<file path="src/rtl/atmega_uart_pkg.sv">
// Shared definitions for the atmega_uart receive-side blocks: UCSRA bit map,
// drain FSM encoding and FIFO entry width.
package atmega_uart_pkg;

    localparam int unsigned UCSRA_RXC  = 7;
    localparam int unsigned UCSRA_TXC  = 6;
    localparam int unsigned UCSRA_UDRE = 5;
    localparam int unsigned UCSRA_FE   = 4;
    localparam int unsigned UCSRA_DOR  = 3;
    localparam int unsigned UCSRA_UPE  = 2;

    // FIFO entry layout: {DOR, FE, data[7:0]}
    localparam int unsigned ENTRY_W = 10;

    typedef enum logic [1:0] {
        ST_IDLE = 2'd0,
        ST_STAT = 2'd1,
        ST_DATA = 2'd2,
        ST_GAP  = 2'd3
    } drain_state_t;

endpackage

</file>
<file path="src/rtl/sync_fifo.sv">
// Single-clock show-ahead FIFO with a separate occupancy counter so that
// full and empty are unambiguous. Storage is intentionally not reset.
module sync_fifo #(
    parameter int unsigned WIDTH      = 10,
    parameter int unsigned DEPTH_LOG2 = 4
) (
    input  logic                  clk_i,
    input  logic                  rst_i,
    input  logic                  push_i,
    input  logic [WIDTH-1:0]      din_i,
    input  logic                  pop_i,
    output logic [WIDTH-1:0]      dout_o,
    output logic                  full_o,
    output logic                  empty_o,
    output logic [DEPTH_LOG2:0]   level_o
);

    localparam int unsigned DEPTH = 1 << DEPTH_LOG2;
    localparam logic [DEPTH_LOG2:0] DEPTH_L = (DEPTH_LOG2 + 1)'(DEPTH);

    logic [WIDTH-1:0]      r_mem [DEPTH];
    logic [DEPTH_LOG2-1:0] r_wptr;
    logic [DEPTH_LOG2-1:0] r_rptr;
    logic [DEPTH_LOG2:0]   r_level;

    logic w_do_pop;
    logic w_do_push;

    assign full_o  = (r_level == DEPTH_L);
    assign empty_o = (r_level == '0);
    assign level_o = r_level;
    assign dout_o  = r_mem[r_rptr];

    // A pop in the same cycle frees the head slot, so a push at full still fits.
    assign w_do_pop  = pop_i & ~empty_o;
    assign w_do_push = push_i & (~full_o | w_do_pop);

    always_ff @(posedge clk_i) begin
        if (w_do_push) begin
            r_mem[r_wptr] <= din_i;
        end
    end

    always_ff @(posedge clk_i) begin
        if (!rst_i) begin
            r_wptr  <= '0;
            r_rptr  <= '0;
            r_level <= '0;
        end else begin
            if (w_do_push) begin
                r_wptr <= r_wptr + 1'b1;
            end
            if (w_do_pop) begin
                r_rptr <= r_rptr + 1'b1;
            end
            case ({w_do_push, w_do_pop})
                2'b10:   r_level <= r_level + 1'b1;
                2'b01:   r_level <= r_level - 1'b1;
                default: r_level <= r_level;
            endcase
        end
    end

endmodule

</file>
<file path="src/rtl/atmega_uart_rx_drain.sv">
// Drains received bytes from atmega_uart (UCSRA then UDR) into a local FIFO
// of {DOR, FE, data} entries for a consumer to pop at its own pace.
module atmega_uart_rx_drain
    import atmega_uart_pkg::*;
#(
    parameter int unsigned                  BUS_ADDR_DATA_LEN = 8,
    parameter logic [BUS_ADDR_DATA_LEN-1:0] UDR_ADDR          = 'hc1,
    parameter logic [BUS_ADDR_DATA_LEN-1:0] UCSRA_ADDR        = 'hc8,
    parameter int unsigned                  DEPTH_LOG2        = 4
) (
    input  logic                         clk_i,
    input  logic                         rst_i,
    input  logic                         enable_i,
    input  logic                         uart_rxc_i,
    input  logic                         uart_gnt_i,
    output logic                         uart_req_o,
    output logic [BUS_ADDR_DATA_LEN-1:0] uart_addr_o,
    output logic                         uart_rd_o,
    input  logic [7:0]                   uart_dat_i,
    input  logic                         pop_i,
    output logic                         valid_o,
    output logic [7:0]                   data_o,
    output logic [1:0]                   status_o,
    output logic [DEPTH_LOG2:0]          level_o,
    output logic                         ovf_o,
    input  logic                         ovf_clr_i
);

    drain_state_t                 r_state;
    logic                         r_req;
    logic [BUS_ADDR_DATA_LEN-1:0] r_addr;
    logic                         r_fe;
    logic                         r_dor;
    logic                         r_ovf;

    logic                         w_push;
    logic                         w_full;
    logic                         w_empty;
    logic                         w_pop_ok;
    logic                         w_drop;
    logic [ENTRY_W-1:0]           w_din;
    logic [ENTRY_W-1:0]           w_dout;

    // The read strobe must coincide with the combinational bus data, so it
    // follows the grant directly rather than being registered.
    assign uart_rd_o   = uart_gnt_i & ((r_state == ST_STAT) | (r_state == ST_DATA));
    assign uart_req_o  = r_req;
    assign uart_addr_o = r_addr;

    assign w_push   = uart_gnt_i & (r_state == ST_DATA);
    assign w_pop_ok = pop_i & ~w_empty;
    assign w_drop   = w_push & w_full & ~w_pop_ok;
    assign w_din    = {r_dor, r_fe, uart_dat_i};

    always_ff @(posedge clk_i) begin
        if (!rst_i) begin
            r_state <= ST_IDLE;
            r_req   <= 1'b0;
            r_addr  <= '0;
            r_fe    <= 1'b0;
            r_dor   <= 1'b0;
        end else begin
            case (r_state)
                ST_IDLE: begin
                    if (uart_rxc_i && enable_i) begin
                        r_state <= ST_STAT;
                        r_req   <= 1'b1;
                        r_addr  <= UCSRA_ADDR;
                    end
                end
                ST_STAT: begin
                    if (uart_gnt_i) begin
                        r_fe    <= uart_dat_i[UCSRA_FE];
                        r_dor   <= uart_dat_i[UCSRA_DOR];
                        r_state <= ST_DATA;
                        r_addr  <= UDR_ADDR;
                    end
                end
                ST_DATA: begin
                    if (uart_gnt_i) begin
                        r_state <= ST_GAP;
                        r_req   <= 1'b0;
                        r_addr  <= '0;
                    end
                end
                ST_GAP: begin
                    r_state <= ST_IDLE;
                end
                default: begin
                    r_state <= ST_IDLE;
                    r_req   <= 1'b0;
                    r_addr  <= '0;
                end
            endcase
        end
    end

    // A fresh overflow takes priority over a simultaneous clear.
    always_ff @(posedge clk_i) begin
        if (!rst_i) begin
            r_ovf <= 1'b0;
        end else if (w_drop) begin
            r_ovf <= 1'b1;
        end else if (ovf_clr_i) begin
            r_ovf <= 1'b0;
        end
    end

    assign ovf_o    = r_ovf;
    assign valid_o  = ~w_empty;
    assign data_o   = w_dout[7:0];
    assign status_o = w_dout[9:8];

    sync_fifo #(
        .WIDTH      (ENTRY_W),
        .DEPTH_LOG2 (DEPTH_LOG2)
    ) u_fifo (
        .clk_i   (clk_i),
        .rst_i   (rst_i),
        .push_i  (w_push),
        .din_i   (w_din),
        .pop_i   (pop_i),
        .dout_o  (w_dout),
        .full_o  (w_full),
        .empty_o (w_empty),
        .level_o (level_o)
    );

endmodule
</file>
<file path="config.mk">
export PLATFORM = asap7
export DESIGN_NAME = atmega_uart_rx_drain
export DESIGN_NICKNAME = d
export VERILOG_FILES = /design/src/rtl/atmega_uart_pkg.sv /design/src/rtl/sync_fifo.sv /design/src/rtl/atmega_uart_rx_drain.sv
export SDC_FILE = /design/constraint.sdc
export NUM_CORES = 1
export LEC_CHECK = 0
export ABC_AREA = 1
export BUFFER_PORTS_ARGS = -buffer_cell BUFx2_ASAP7_75t_R
export CAP_MARGIN = 30
export CORE_ASPECT_RATIO = 0.6
export CORE_UTILIZATION = 62
export CORNER = TC
export CTS_CLUSTER_DIAMETER = 8
export DETAILED_ROUTE_END_ITERATION = 7
export GPL_ROUTABILITY_DRIVEN = 0
export PLACE_DENSITY = 0.82
export SYNTH_ARGS = -nofsm -noshare
export SYNTH_HDL_FRONTEND = slang
export SYNTH_SLANG_ARGS = --single-unit
</file>
<file path="constraint.sdc">
# times in ps, capacitances in fF
create_clock -name clk_i -period 510 [get_ports clk_i]
set_clock_uncertainty 10 [all_clocks]
set_input_delay 25.5 -clock clk_i [delete_from_list [all_inputs] [get_ports clk_i]]
set_output_delay 25.5 -clock clk_i [all_outputs]
set_load 1 [all_outputs]
</file>
==> results of run 1 <==
==> through the flow <==
stage	hold slack, ps	worst slack [ps]
after floorplan	26.3	144
after global placement	44.2	131
after detailed placement	44.4	122
after CTS	0.758	77.6
after global routing	1.61	49.7
final	4.80	57.0
==> routing by layer <==
layer / wire (um) / vias to the layer above / part of all wire / track usage
M1: - / 3462 / - / -
M7: 0 / - / 0 / 0
M4: 433 / 57 / 0.15 / 0.0387
M2: 1120 / 5140 / 0.40 / 0.333
M5: 48 / 0 / 0.017 / 0.0269
M6: 0 / 0 / 0 / 0
M3: 1230 / 742 / 0.43 / 0.222
==> critical path, delay by kind of cell, from the launching register on <==
kind,cells,cell delay (ps)
buffers and inverters,3,128
AOI/OAI and AO/OA,3,77
and+or+nand+nor,2,31
DFF,1,63
==> power groups by stage <==
| stage | sequential [mW] | clock, mW | combinational, mW |
|---|---|---|---|
| final | 0.494 | 0.393 | 0.358 |
| after global routing | 0.494 | 0.405 | 0.374 |
| after CTS | 0.494 | 0.392 | 0.356 |
| after detailed placement | 0.509 | 0 | 0.351 |
| after global placement | 0.509 | 0 | 0.342 |
| after floorplan | 0.504 | 0 | 0.297 |
==> final cells by class <==
type                            instances  area [um2]
Clock buffer                           24        5.19
Sequential cell                       186        54.3
Timing Repair Buffer                   94        7.46
Fill cell                            1072        67.4
Tap cell                               82        2.39
Multi-Input combinational cell        668        67.0
Inverter                               47        2.14
Tie cell                                4       0.175
Clock inverter                          8        1.37
==> cell families (layout without fill, tap and decap cells) <==
group,count (synthesis),count (layout),share of synthesized area
AOI/OAI and AO/OA,525,525,0.401
xor gates and xnor gates,2,2,0.00245
adders and majority gates,2,2,0.00311
buffers and inverters,132,173,0.0750
DFF,186,186,0.414
other,1,4,0.000334
and+or+nand+nor,139,139,0.104
==> cell usage after synthesis (4+ instances only) <==
library cell	n	area, um2
INVx1	45	1.97
NOR2x1	31	2.71
BUFx12f	4	1.05
AO21x1	276	24.1
OAI22x1	10	1.46
AOI21x1	5	0.583
BUFx6f	9	1.31
DFFHQNx1	186	54.2
AND3x1	22	1.92
AND2x2	22	1.92
BUFx2	65	4.74
OAI21x1	156	18.2
BUFx3	7	0.612
AO21x2	31	3.16
OA21x2	43	4.39
NAND2x2	16	2.33
AOI211x1	4	0.700
NAND2x1	34	2.97
OR3x1	5	0.437
==> state kept, by name (all words and copies together) (netlist names), named ones only <==
register,flops
r_fe,1
r_state,2
uart_req_o,1
uart_addr_o,3
r_dor,1
u_fifo.level_o,5
ovf_o,1
u_fifo.r_wptr,4
u_fifo.r_mem,160
u_fifo.r_rptr,4
==> timing repair <==
item	in CTS	in global routing
hold buffers	47	0
setup buffers	0	0
endpoints found under the hold margin	27	0
==> how the worst max path moves through the flow <==
stage	from	end	depth (start not counted)
CTS	flop	data_o[7]	8
detailed placement	u_fifo.level_o[3]$_SDFFE_PN0P_	u_fifo.level_o[3]$_SDFFE_PN0P_	10
global placement	u_fifo.level_o[3]$_SDFFE_PN0P_	u_fifo.level_o[3]$_SDFFE_PN0P_	10
global route	flop	data_o[7]	8
floorplan	u_fifo.level_o[3]$_SDFFE_PN0P_	u_fifo.level_o[3]$_SDFFE_PN0P_	10
finish	flop	data_o[7]	8
==> reports/results.tsv, run 1 <==
metric	value	unit
VDD IR max	4.30	mV
WL final	2830	um
fmax	2210	MHz
Max FO, Critical Path	51	
post-place instance area	130	um2
relative slew slack	0.313	
post-layout minimum cycle time	453	ps
PostCTS Resize Cnt	0	
fin util	0.675	
DRT iter0 DRCs	259	
post-route insts no fill	1113	
WL/cell	2.54	um
crit start category	flop	
asr flop ratio synth	0	
yosys warns	1	
GRT overflow	0	
ANT cells	0	
DP HPWL	1760	um
H-tree levels	4	
RSZ-0062 raised after global routing	false	
Syn Area/Cell	0.133	um2
Syn-to-layout area delta	6.76	%
Final period util	0.888	
Global Route Usage Sum	0.126	
vias in the first global route	8174	
Power Density	8890	mW/mm2
Clock Path Buffers	2	
WP data required	475	ps
Routed Antenna Nets	0	
Crit-path slowest cell	DFFHQNx2	
final design area excluding fillers	140	um2
via/cell ratio	8.45	
critical path type	reg -> out	
worst r2r src	u_fifo.level_o[3]$_SDFFE_PN0P_	
Psw	0.381	mW
clk sinks	186	
clock network fraction of design power	0.316	
Pleak	136	nW
core area	207	um2
worst hold-check path type	in -> reg	
Final Hold Fails	0	
Least-Margin Pin Slew	220	ps
Power Total	1.24	mW
final layout net count	1035	
CP Cell Sequence	BUFx3 > BUFx24 > AO21x1 > AO21x1 > NAND2x1 > NOR2x1 > OAI22x1 > BUFx2	
Post-Syn Area	131	um2
CP dominant cell by count	AO21x1	
first-pass iteration count of the detailed router	4	
worst skew pair latency	88	ps
TritonCTS Buffers	17	
Max-cap violations	0	
Sequential Power Share	0.397	
Reg2Reg Setup Slack	109	ps
FP Rows	41	
global-route wire length before repair	4390	um
Die Wd	20.8	um
fraction of layout cells with a size suffix above 1	0.242	
final-report setup violation count	0	
io pins	42	
FF-to-FF End	u_fifo.r_mem[1][8]$_DFFE_PP_	
sequential-to-total area share from yosys stat	0.414	
status	finished, final reports clean	
Die Area	276	um2
port bufs	37	
Synth cell types	29	
Die H	13.3	um
TritonCTS clock tree	built	
CTS root buf	BUFx4	
slowest cell delay on critical path	63	ps
Gate Count Post-Synth	987	
critical path endpoint category	output pin	
DRC	0	
Yosys reg bits	186	
FF-to-FF path depth	7	
Min-Delay Endpoint	r_state[1]$_SDFFE_PN0P_	
Net Sw Frac	0.306	
WHS Path Cells	4	
Setup TNS	0	ps
most common cell after layout, fill and taps aside	AO21x1	
clock-pin slew on the worst setup and hold paths	19	ps
Int Pwr	0.864	mW
commonest non-fill, non-tap cells in the layout	276 x AO21x1, 185 x DFFHQNx1, 156 x OAI21x1	
Hold Crit Start	uart_gnt_i	
Worst EP arrival	418	ps
# placed instances	1034	
pin count of the biggest net entering global routing	52	
total number of vias	9401	
Initial Utilization	0.632	
Comb power frac	0.288	
main flop type after synthesis	DFFHQNx1	
Slew Limit Fails	0	
Power figures use the tool's default switching activity.
==> inputs of run 2 (changes only) <==
--- a/config.mk
+++ b/config.mk
@@ -8,12 +8,12 @@
 export ABC_AREA = 1
 export BUFFER_PORTS_ARGS = -buffer_cell BUFx2_ASAP7_75t_R
 export CAP_MARGIN = 30
-export CORE_ASPECT_RATIO = 0.6
 export CORE_UTILIZATION = 62
 export CORNER = TC
 export CTS_CLUSTER_DIAMETER = 8
 export DETAILED_ROUTE_END_ITERATION = 7
 export GPL_ROUTABILITY_DRIVEN = 0
+export GPL_TIMING_DRIVEN = 1
 export PLACE_DENSITY = 0.82
 export SYNTH_ARGS = -nofsm -noshare
 export SYNTH_HDL_FRONTEND = slang
==> constraint.sdc (replaced) <==
# times in ps, capacitances in fF
create_clock -name clk_i -period 450 [get_ports clk_i]
set_clock_uncertainty 10 [all_clocks]
set_input_delay 22.5 -clock clk_i [delete_from_list [all_inputs] [get_ports clk_i]]
set_output_delay 22.5 -clock clk_i [all_outputs]
set_load 1 [all_outputs]
==> run 2 against run 1 <==
  * Final cell count rose by 2.2%
  * Combinational power increased by 10%
  * Critical path type unchanged
  * Largest cell class unchanged
  * First-iteration DRC count is the same
==> reports/results.tsv, run 2 (same netlist as run 1, synthesis figures left out) <==
metric	value	unit	change
# placed instances	1063		+2.8%
pre-CTS setup slack	64.4	ps	-57.5 ps
Top delay family on crit path	compound AO/OA/AOI/OAI gates		
commonest non-fill, non-tap cells in the layout	276 x AO21x1, 185 x DFFHQNx1, 156 x OAI21x1		
global-route wire length before repair	4180	um	-4.8%
ANT cells	0		unchanged
CTS root buf	BUFx4		
VDD IR max	4.10	mV	-4.6%
clk sinks	186		unchanged
critical path endpoint category	output pin		
WP depth	6		-2
FF-to-FF End	u_fifo.level_o[3]$_SDFFE_PN0P_		
via/cell ratio	8.10		-4.1%
Fillers	1040		-3.0%
final-report setup violation count	0		unchanged
Final Hold Fails	0		unchanged
Max FO, Critical Path	86		+69%
vias in the first global route	8286		+1.4%
Setup TNS	0	ps	unchanged
io pins	42		unchanged
most common cell after layout, fill and taps aside	AO21x1		
CP Buf/Inv Count	2		-1
WL/cell	2.33	um	-8.3%
post-route insts no fill	1138		+2.2%
first-pass iteration count of the detailed router	4		unchanged
RSZ-0062 raised after global routing	false		
Routed Antenna Nets	0		unchanged
Pleak	136	nW	-0.24%
max reg flops	160		unchanged
FP Rows	53		+29%
final worst slack	25.4	ps	-31.6 ps
Reg2Reg Setup Slack	63	ps	-46 ps
status	finished, final reports clean		
WHS Path Cells	6		+2
sequential cell area	54.3	um2	unchanged
core area	207	um2	-0.16%
total number of vias	9217		-2.0%
Die Wd	16.5	um	-20%
fraction of layout cells with a size suffix above 1	0.243		+0.000734
Power Density	9880	mW/mm2	+11%
DRT iter0 DRCs	259		unchanged
fin util	0.675		about the same
setup repair bufs after CTS	0		unchanged
CP Cell Sequence	BUFx6f > AND2x2 > OA21x2 > AO21x1 > OAI22x1 > BUFx2		
H-tree levels	4		unchanged
fmax	2360	MHz	
crit start category	flop		
Final period util	0.943		
critical path type	reg -> out		
TritonCTS clock tree	built		
DRC	0		unchanged
Initial Utilization	0.633		+0.00103
Least-Margin Pin Slew	214	ps	-6.00 ps
slowest cell delay on critical path	65	ps	+3 ps
pin count of the biggest net entering global routing	87		+67%
WP data required	418	ps	-57 ps
post-layout minimum cycle time	425	ps	
DP HPWL	1610	um	-8.8%
Worst EP arrival	392	ps	-25 ps
Crit-path slowest cell	DFFHQNx2		
relative slew slack	0.332		+0.0188
final layout net count	1038		+0.29%
Slew Limit Fails	0		unchanged
FF-to-FF path depth	10		+3
Die H	16.5	um	+25%
Largest Register	u_fifo.r_mem		
GRT overflow	0		unchanged
Clock Path Buffers	2		unchanged
worst r2r src	u_fifo.level_o[3]$_SDFFE_PN0P_		
Die Area	274	um2	-0.70%
Syn-to-layout area delta	6.54	%	
Power Total	1.38	mW	+11%
worst skew pair latency	87	ps	about the same
Global Route Usage Sum	0.117		-0.00935
Min-Delay Endpoint	uart_req_o$_SDFFE_PN0P_		
Hold Crit Start	uart_gnt_i		
port bufs	37		unchanged
WL final	2660	um	-6.2%
Max-cap violations	0		unchanged
clock-pin slew on the worst setup and hold paths	17	ps	-2 ps
TritonCTS Buffers	17		unchanged
worst hold-check path type	in -> reg		
area occupied by multi-input gates	67.0	um2	unchanged
## run 2: cell types whose count changed in the layout (fill, tap and decap cells not counted), sizes merged
cell / delta
BUF: +2
CKINVDC: -3
INV: +2
## run 2: worst max path at each step
stage,startpoint,to,slack (ps)
floorplan,u_fifo.level_o[3]$_SDFFE_PN0P_,u_fifo.level_o[3]$_SDFFE_PN0P_,84
global placement,u_fifo.level_o[3]$_SDFFE_PN0P_,u_fifo.level_o[3]$_SDFFE_PN0P_,73
detailed placement,u_fifo.level_o[3]$_SDFFE_PN0P_,u_fifo.level_o[3]$_SDFFE_PN0P_,64
CTS,flop,data_o[6],58
global route,flop,data_o[6],42
finish,flop,data_o[5],25
## run 2: where the power goes
part	internal [mW]	switching (mW)	leakage (nW)
registers	0.538	0.0201	39.9
clock network	0.244	0.184	8.33
logic	0.184	0.211	87.8
total	0.966	0.415	136
## run 2: layout make-up
type	instances	area share
clock buffers	23	0.0362
well taps	106	0.0221
inverters	47	0.0153
tie cells	4	0.00125
flip-flops and latches	186	0.388
clock inverters	7	0.00407
repair buffers	97	0.0530
multi-input cells	668	0.480
## run 2: what timing repair did
| item | CTS | global route |
|---|---|---|
| hold endpoints to repair | 27 | 1 |
| hold buffers | 44 | 1 |
| resized for setup | 0 | 0 |
## run 2: routing by layer
| layer | track usage | vias up | wire (um) |
|---|---|---|---|
| M7 | 0 | - | 0 |
| M6 | 0 | 0 | 0 |
| M5 | 0.0186 | 0 | 36 |
| M4 | 0.0317 | 51 | 348 |
| M3 | 0.232 | 657 | 1290 |
| M2 | 0.286 | 5043 | 979 |
| M1 | - | 3466 | - |
## run 2: worst register-to-register path, stage delays in order, from the launching register on
cell and delay, ps:
DFFHQNx1 72, NAND2x2 20, NOR2x2 23, AOI211x1 50, FAx1 48, INVx1 29
FAx1 30, XOR2x2 35, AND2x2 21, AO21x1 23, AOI21x1 12
## run 2: metrics by stage
step / instance area, um2 / hold slack [ps]
after floorplan: 131 / 23.3
after global placement: 131 / 41.3
after detailed placement: 131 / 41.5
after CTS: 140 / 0.529
after global routing: 140 / 0.525
final: 140 / 1.92
==> inputs of run 3 (changes only) <==
--- a/config.mk
+++ b/config.mk
@@ -15,6 +15,7 @@
 export GPL_ROUTABILITY_DRIVEN = 0
 export GPL_TIMING_DRIVEN = 1
 export PLACE_DENSITY = 0.82
+export SKIP_CTS_REPAIR_TIMING = 1
 export SYNTH_ARGS = -nofsm -noshare
 export SYNTH_HDL_FRONTEND = slang
 export SYNTH_SLANG_ARGS = --single-unit
==> constraint.sdc (replaced) <==
# times in ps, capacitances in fF
create_clock -name clk_i -period 450 [get_ports clk_i]
set_clock_uncertainty 10 [all_clocks]
set_input_delay 90 -clock clk_i [delete_from_list [all_inputs] [get_ports clk_i]]
set_output_delay 90 -clock clk_i [all_outputs]
set_load 1 [all_outputs]
==> run 3 against run 2 <==
  * Setup slack worse by 19 ps
  * Die area stayed put
  * First-iteration DRC count is 27% lower
  * Combinational power is 5.6% higher
  * Global-route usage is 0.12 points lower
  * Via count is 2.4% lower
  * Sequential cell count stayed put
  * Count of clock-buffer cells in the layout is 2 higher
  * Non-clock buffer count is 32 lower
  * Critical path type unchanged
  * Highest routed layer unchanged
==> reports/results.tsv, run 3 (same netlist as run 1, synthesis figures left out) <==
metric	value	unit	change
Die Wd	16.5	um	unchanged
DP HPWL	1680	um	+4.8%
vias in the first global route	7906		-4.6%
Max-cap violations	0		unchanged
clk sinks	186		unchanged
FF-to-FF End	u_fifo.r_mem[1][8]$_DFFE_PP_		
critical path type	reg -> out		
post-place instance area	132	um2	+0.60%
Fillers	1082		+4.0%
DR top layer	M5		
global-route wire length before repair	4090	um	-2.1%
CTS root buf	BUFx4		
total number of vias	8994		-2.4%
fmax	2260	MHz	-4.3%
Worst EP arrival	343	ps	-49 ps
Clock Path Buffers	2		unchanged
fraction of layout cells with a size suffix above 1	0.221		-0.0219
pin count of the biggest net entering global routing	87		unchanged
fin util	0.671		-0.00401
routed wl M4	334	um	-4.0%
status	finished, final reports clean		
Final period util	0.985		+0.0419
final-report setup violation count	0		unchanged
DRT iter0 DRCs	188		-27%
TritonCTS Buffers	17		unchanged
Final Hold Fails	0		unchanged
final layout net count	1007		-3.0%
Syn-to-layout area delta	5.90	%	
Reg2Reg Setup Slack	85	ps	+22 ps
most common cell after layout, fill and taps aside	AO21x1		
final worst slack	6.59	ps	-18.9 ps
VDD IR max	3.49	mV	-15%
Die H	16.5	um	unchanged
WHS Path Cells	2		-4
Min-Delay Endpoint	u_fifo.r_mem[15][1]$_DFFE_PP_		
TritonCTS clock tree	built		
relative slew slack	0.314		-0.0177
Global Route Usage Sum	0.115		-0.00122
io pins	42		unchanged
WP data required	350	ps	-68 ps
final design area excluding fillers	139	um2	-0.59%
first-pass iteration count of the detailed router	4		unchanged
Routed M2 length	996	um	+1.7%
max reg flops	160		unchanged
Pleak	137	nW	+0.50%
worst hold-check path type	in -> reg		
M3 WL post-DR	1310	um	+1.2%
worst skew pair latency	86	ps	about the same
commonest non-fill, non-tap cells in the layout	276 x AO21x1, 185 x DFFHQNx1, 156 x OAI21x1		
ANT cells	0		unchanged
Max FO, Critical Path	22		-74%
worst r2r src	u_fifo.level_o[3]$_SDFFE_PN0P_		
Slew Limit Fails	0		unchanged
WL final	2690	um	+1.3%
pre-CTS setup slack	64.9	ps	+0.486 ps
Die Area	274	um2	unchanged
WL/cell	2.43	um	+4.0%
core area	207	um2	unchanged
RSZ-0062 raised after global routing	true		
FF-to-FF path depth	7		-3
GRT overflow	0		unchanged
FP Rows	53		unchanged
Routed Antenna Nets	0		unchanged
via/cell ratio	8.11		+0.13%
Power Density	10200	mW/mm2	+3.4%
crit start category	flop		
post-layout minimum cycle time	443	ps	+18.9 ps
port bufs	37		unchanged
clock-pin slew on the worst setup and hold paths	20	ps	+3 ps
H-tree levels	4		unchanged
Setup TNS	0	ps	unchanged
critical path endpoint category	output pin		
Hold Crit Start	uart_dat_i[1]		
Largest Register	u_fifo.r_mem		
Least-Margin Pin Slew	219	ps	+5.67 ps
DRC	0		unchanged
Initial Utilization	0.633		unchanged
==> run 3: cell count changes in the layout (fill, tap and decap cells not counted), moves of 2 or more <==
cell / change
BUFx2: -45
BUFx4f: +6
INVx3: -5
INVx6: +4
BUFx3: +3
BUFx6f: +2
INVx5: +2
==> run 3: report_power, final <==
part | internal [mW] | total [mW] | switching [mW]
clock | 0.249 | 0.442 | 0.192
sequential | 0.537 | 0.560 | 0.0228
combinational | 0.201 | 0.417 | 0.216
==> run 3: worst max-delay path by stage <==
stage                                                 to  slack, ps
after floorplan           u_fifo.level_o[3]$_SDFFE_PN0P_         76
final                                        status_o[0]          7
after global placement    u_fifo.level_o[3]$_SDFFE_PN0P_         68
after CTS                                      data_o[6]        -13
after detailed placement  u_fifo.level_o[3]$_SDFFE_PN0P_         65
after global routing                           data_o[1]         -1
==> run 3: metal layers <==
metal,track usage,up-vias
M2,0.282,4938
M6,0,0
M4,0.0310,58
M5,0.0267,0
M7,0,-
M3,0.225,592
M1,-,3406
==> run 3: final cells by class <==
cell class	count	area [um2]	area share
multi-input combinational	668	67.0	0.483
inverter	47	2.20	0.0159
clock inverter	7	0.758	0.00546
clock buffer	25	5.21	0.0375
timing repair inverter	1	0.0875	0.000630
timing repair buffer	65	6.09	0.0439
sequential	186	54.3	0.391
tie	4	0.175	0.00126
tap	106	3.09	0.0223
==> run 3: stage by stage <==
stage,instances,hold WS (ps),power (mW)
after global placement,1070,51.4,0.968
after CTS,1102,16.1,1.39
after floorplan,990,50.6,0.908
after detailed placement,1070,52.3,0.970
final,1109,16.7,1.42
after global routing,1109,10.1,1.45
==> run 3: worst max-delay path, cell delays in order (launching register included) <==
cell      delay, ps
DFFHQNx2         85
BUFx16f          36
AO21x1           26
AO21x1           24
NAND2x1          22
NOR2x1           17
OAI22x1          18
BUFx2            22
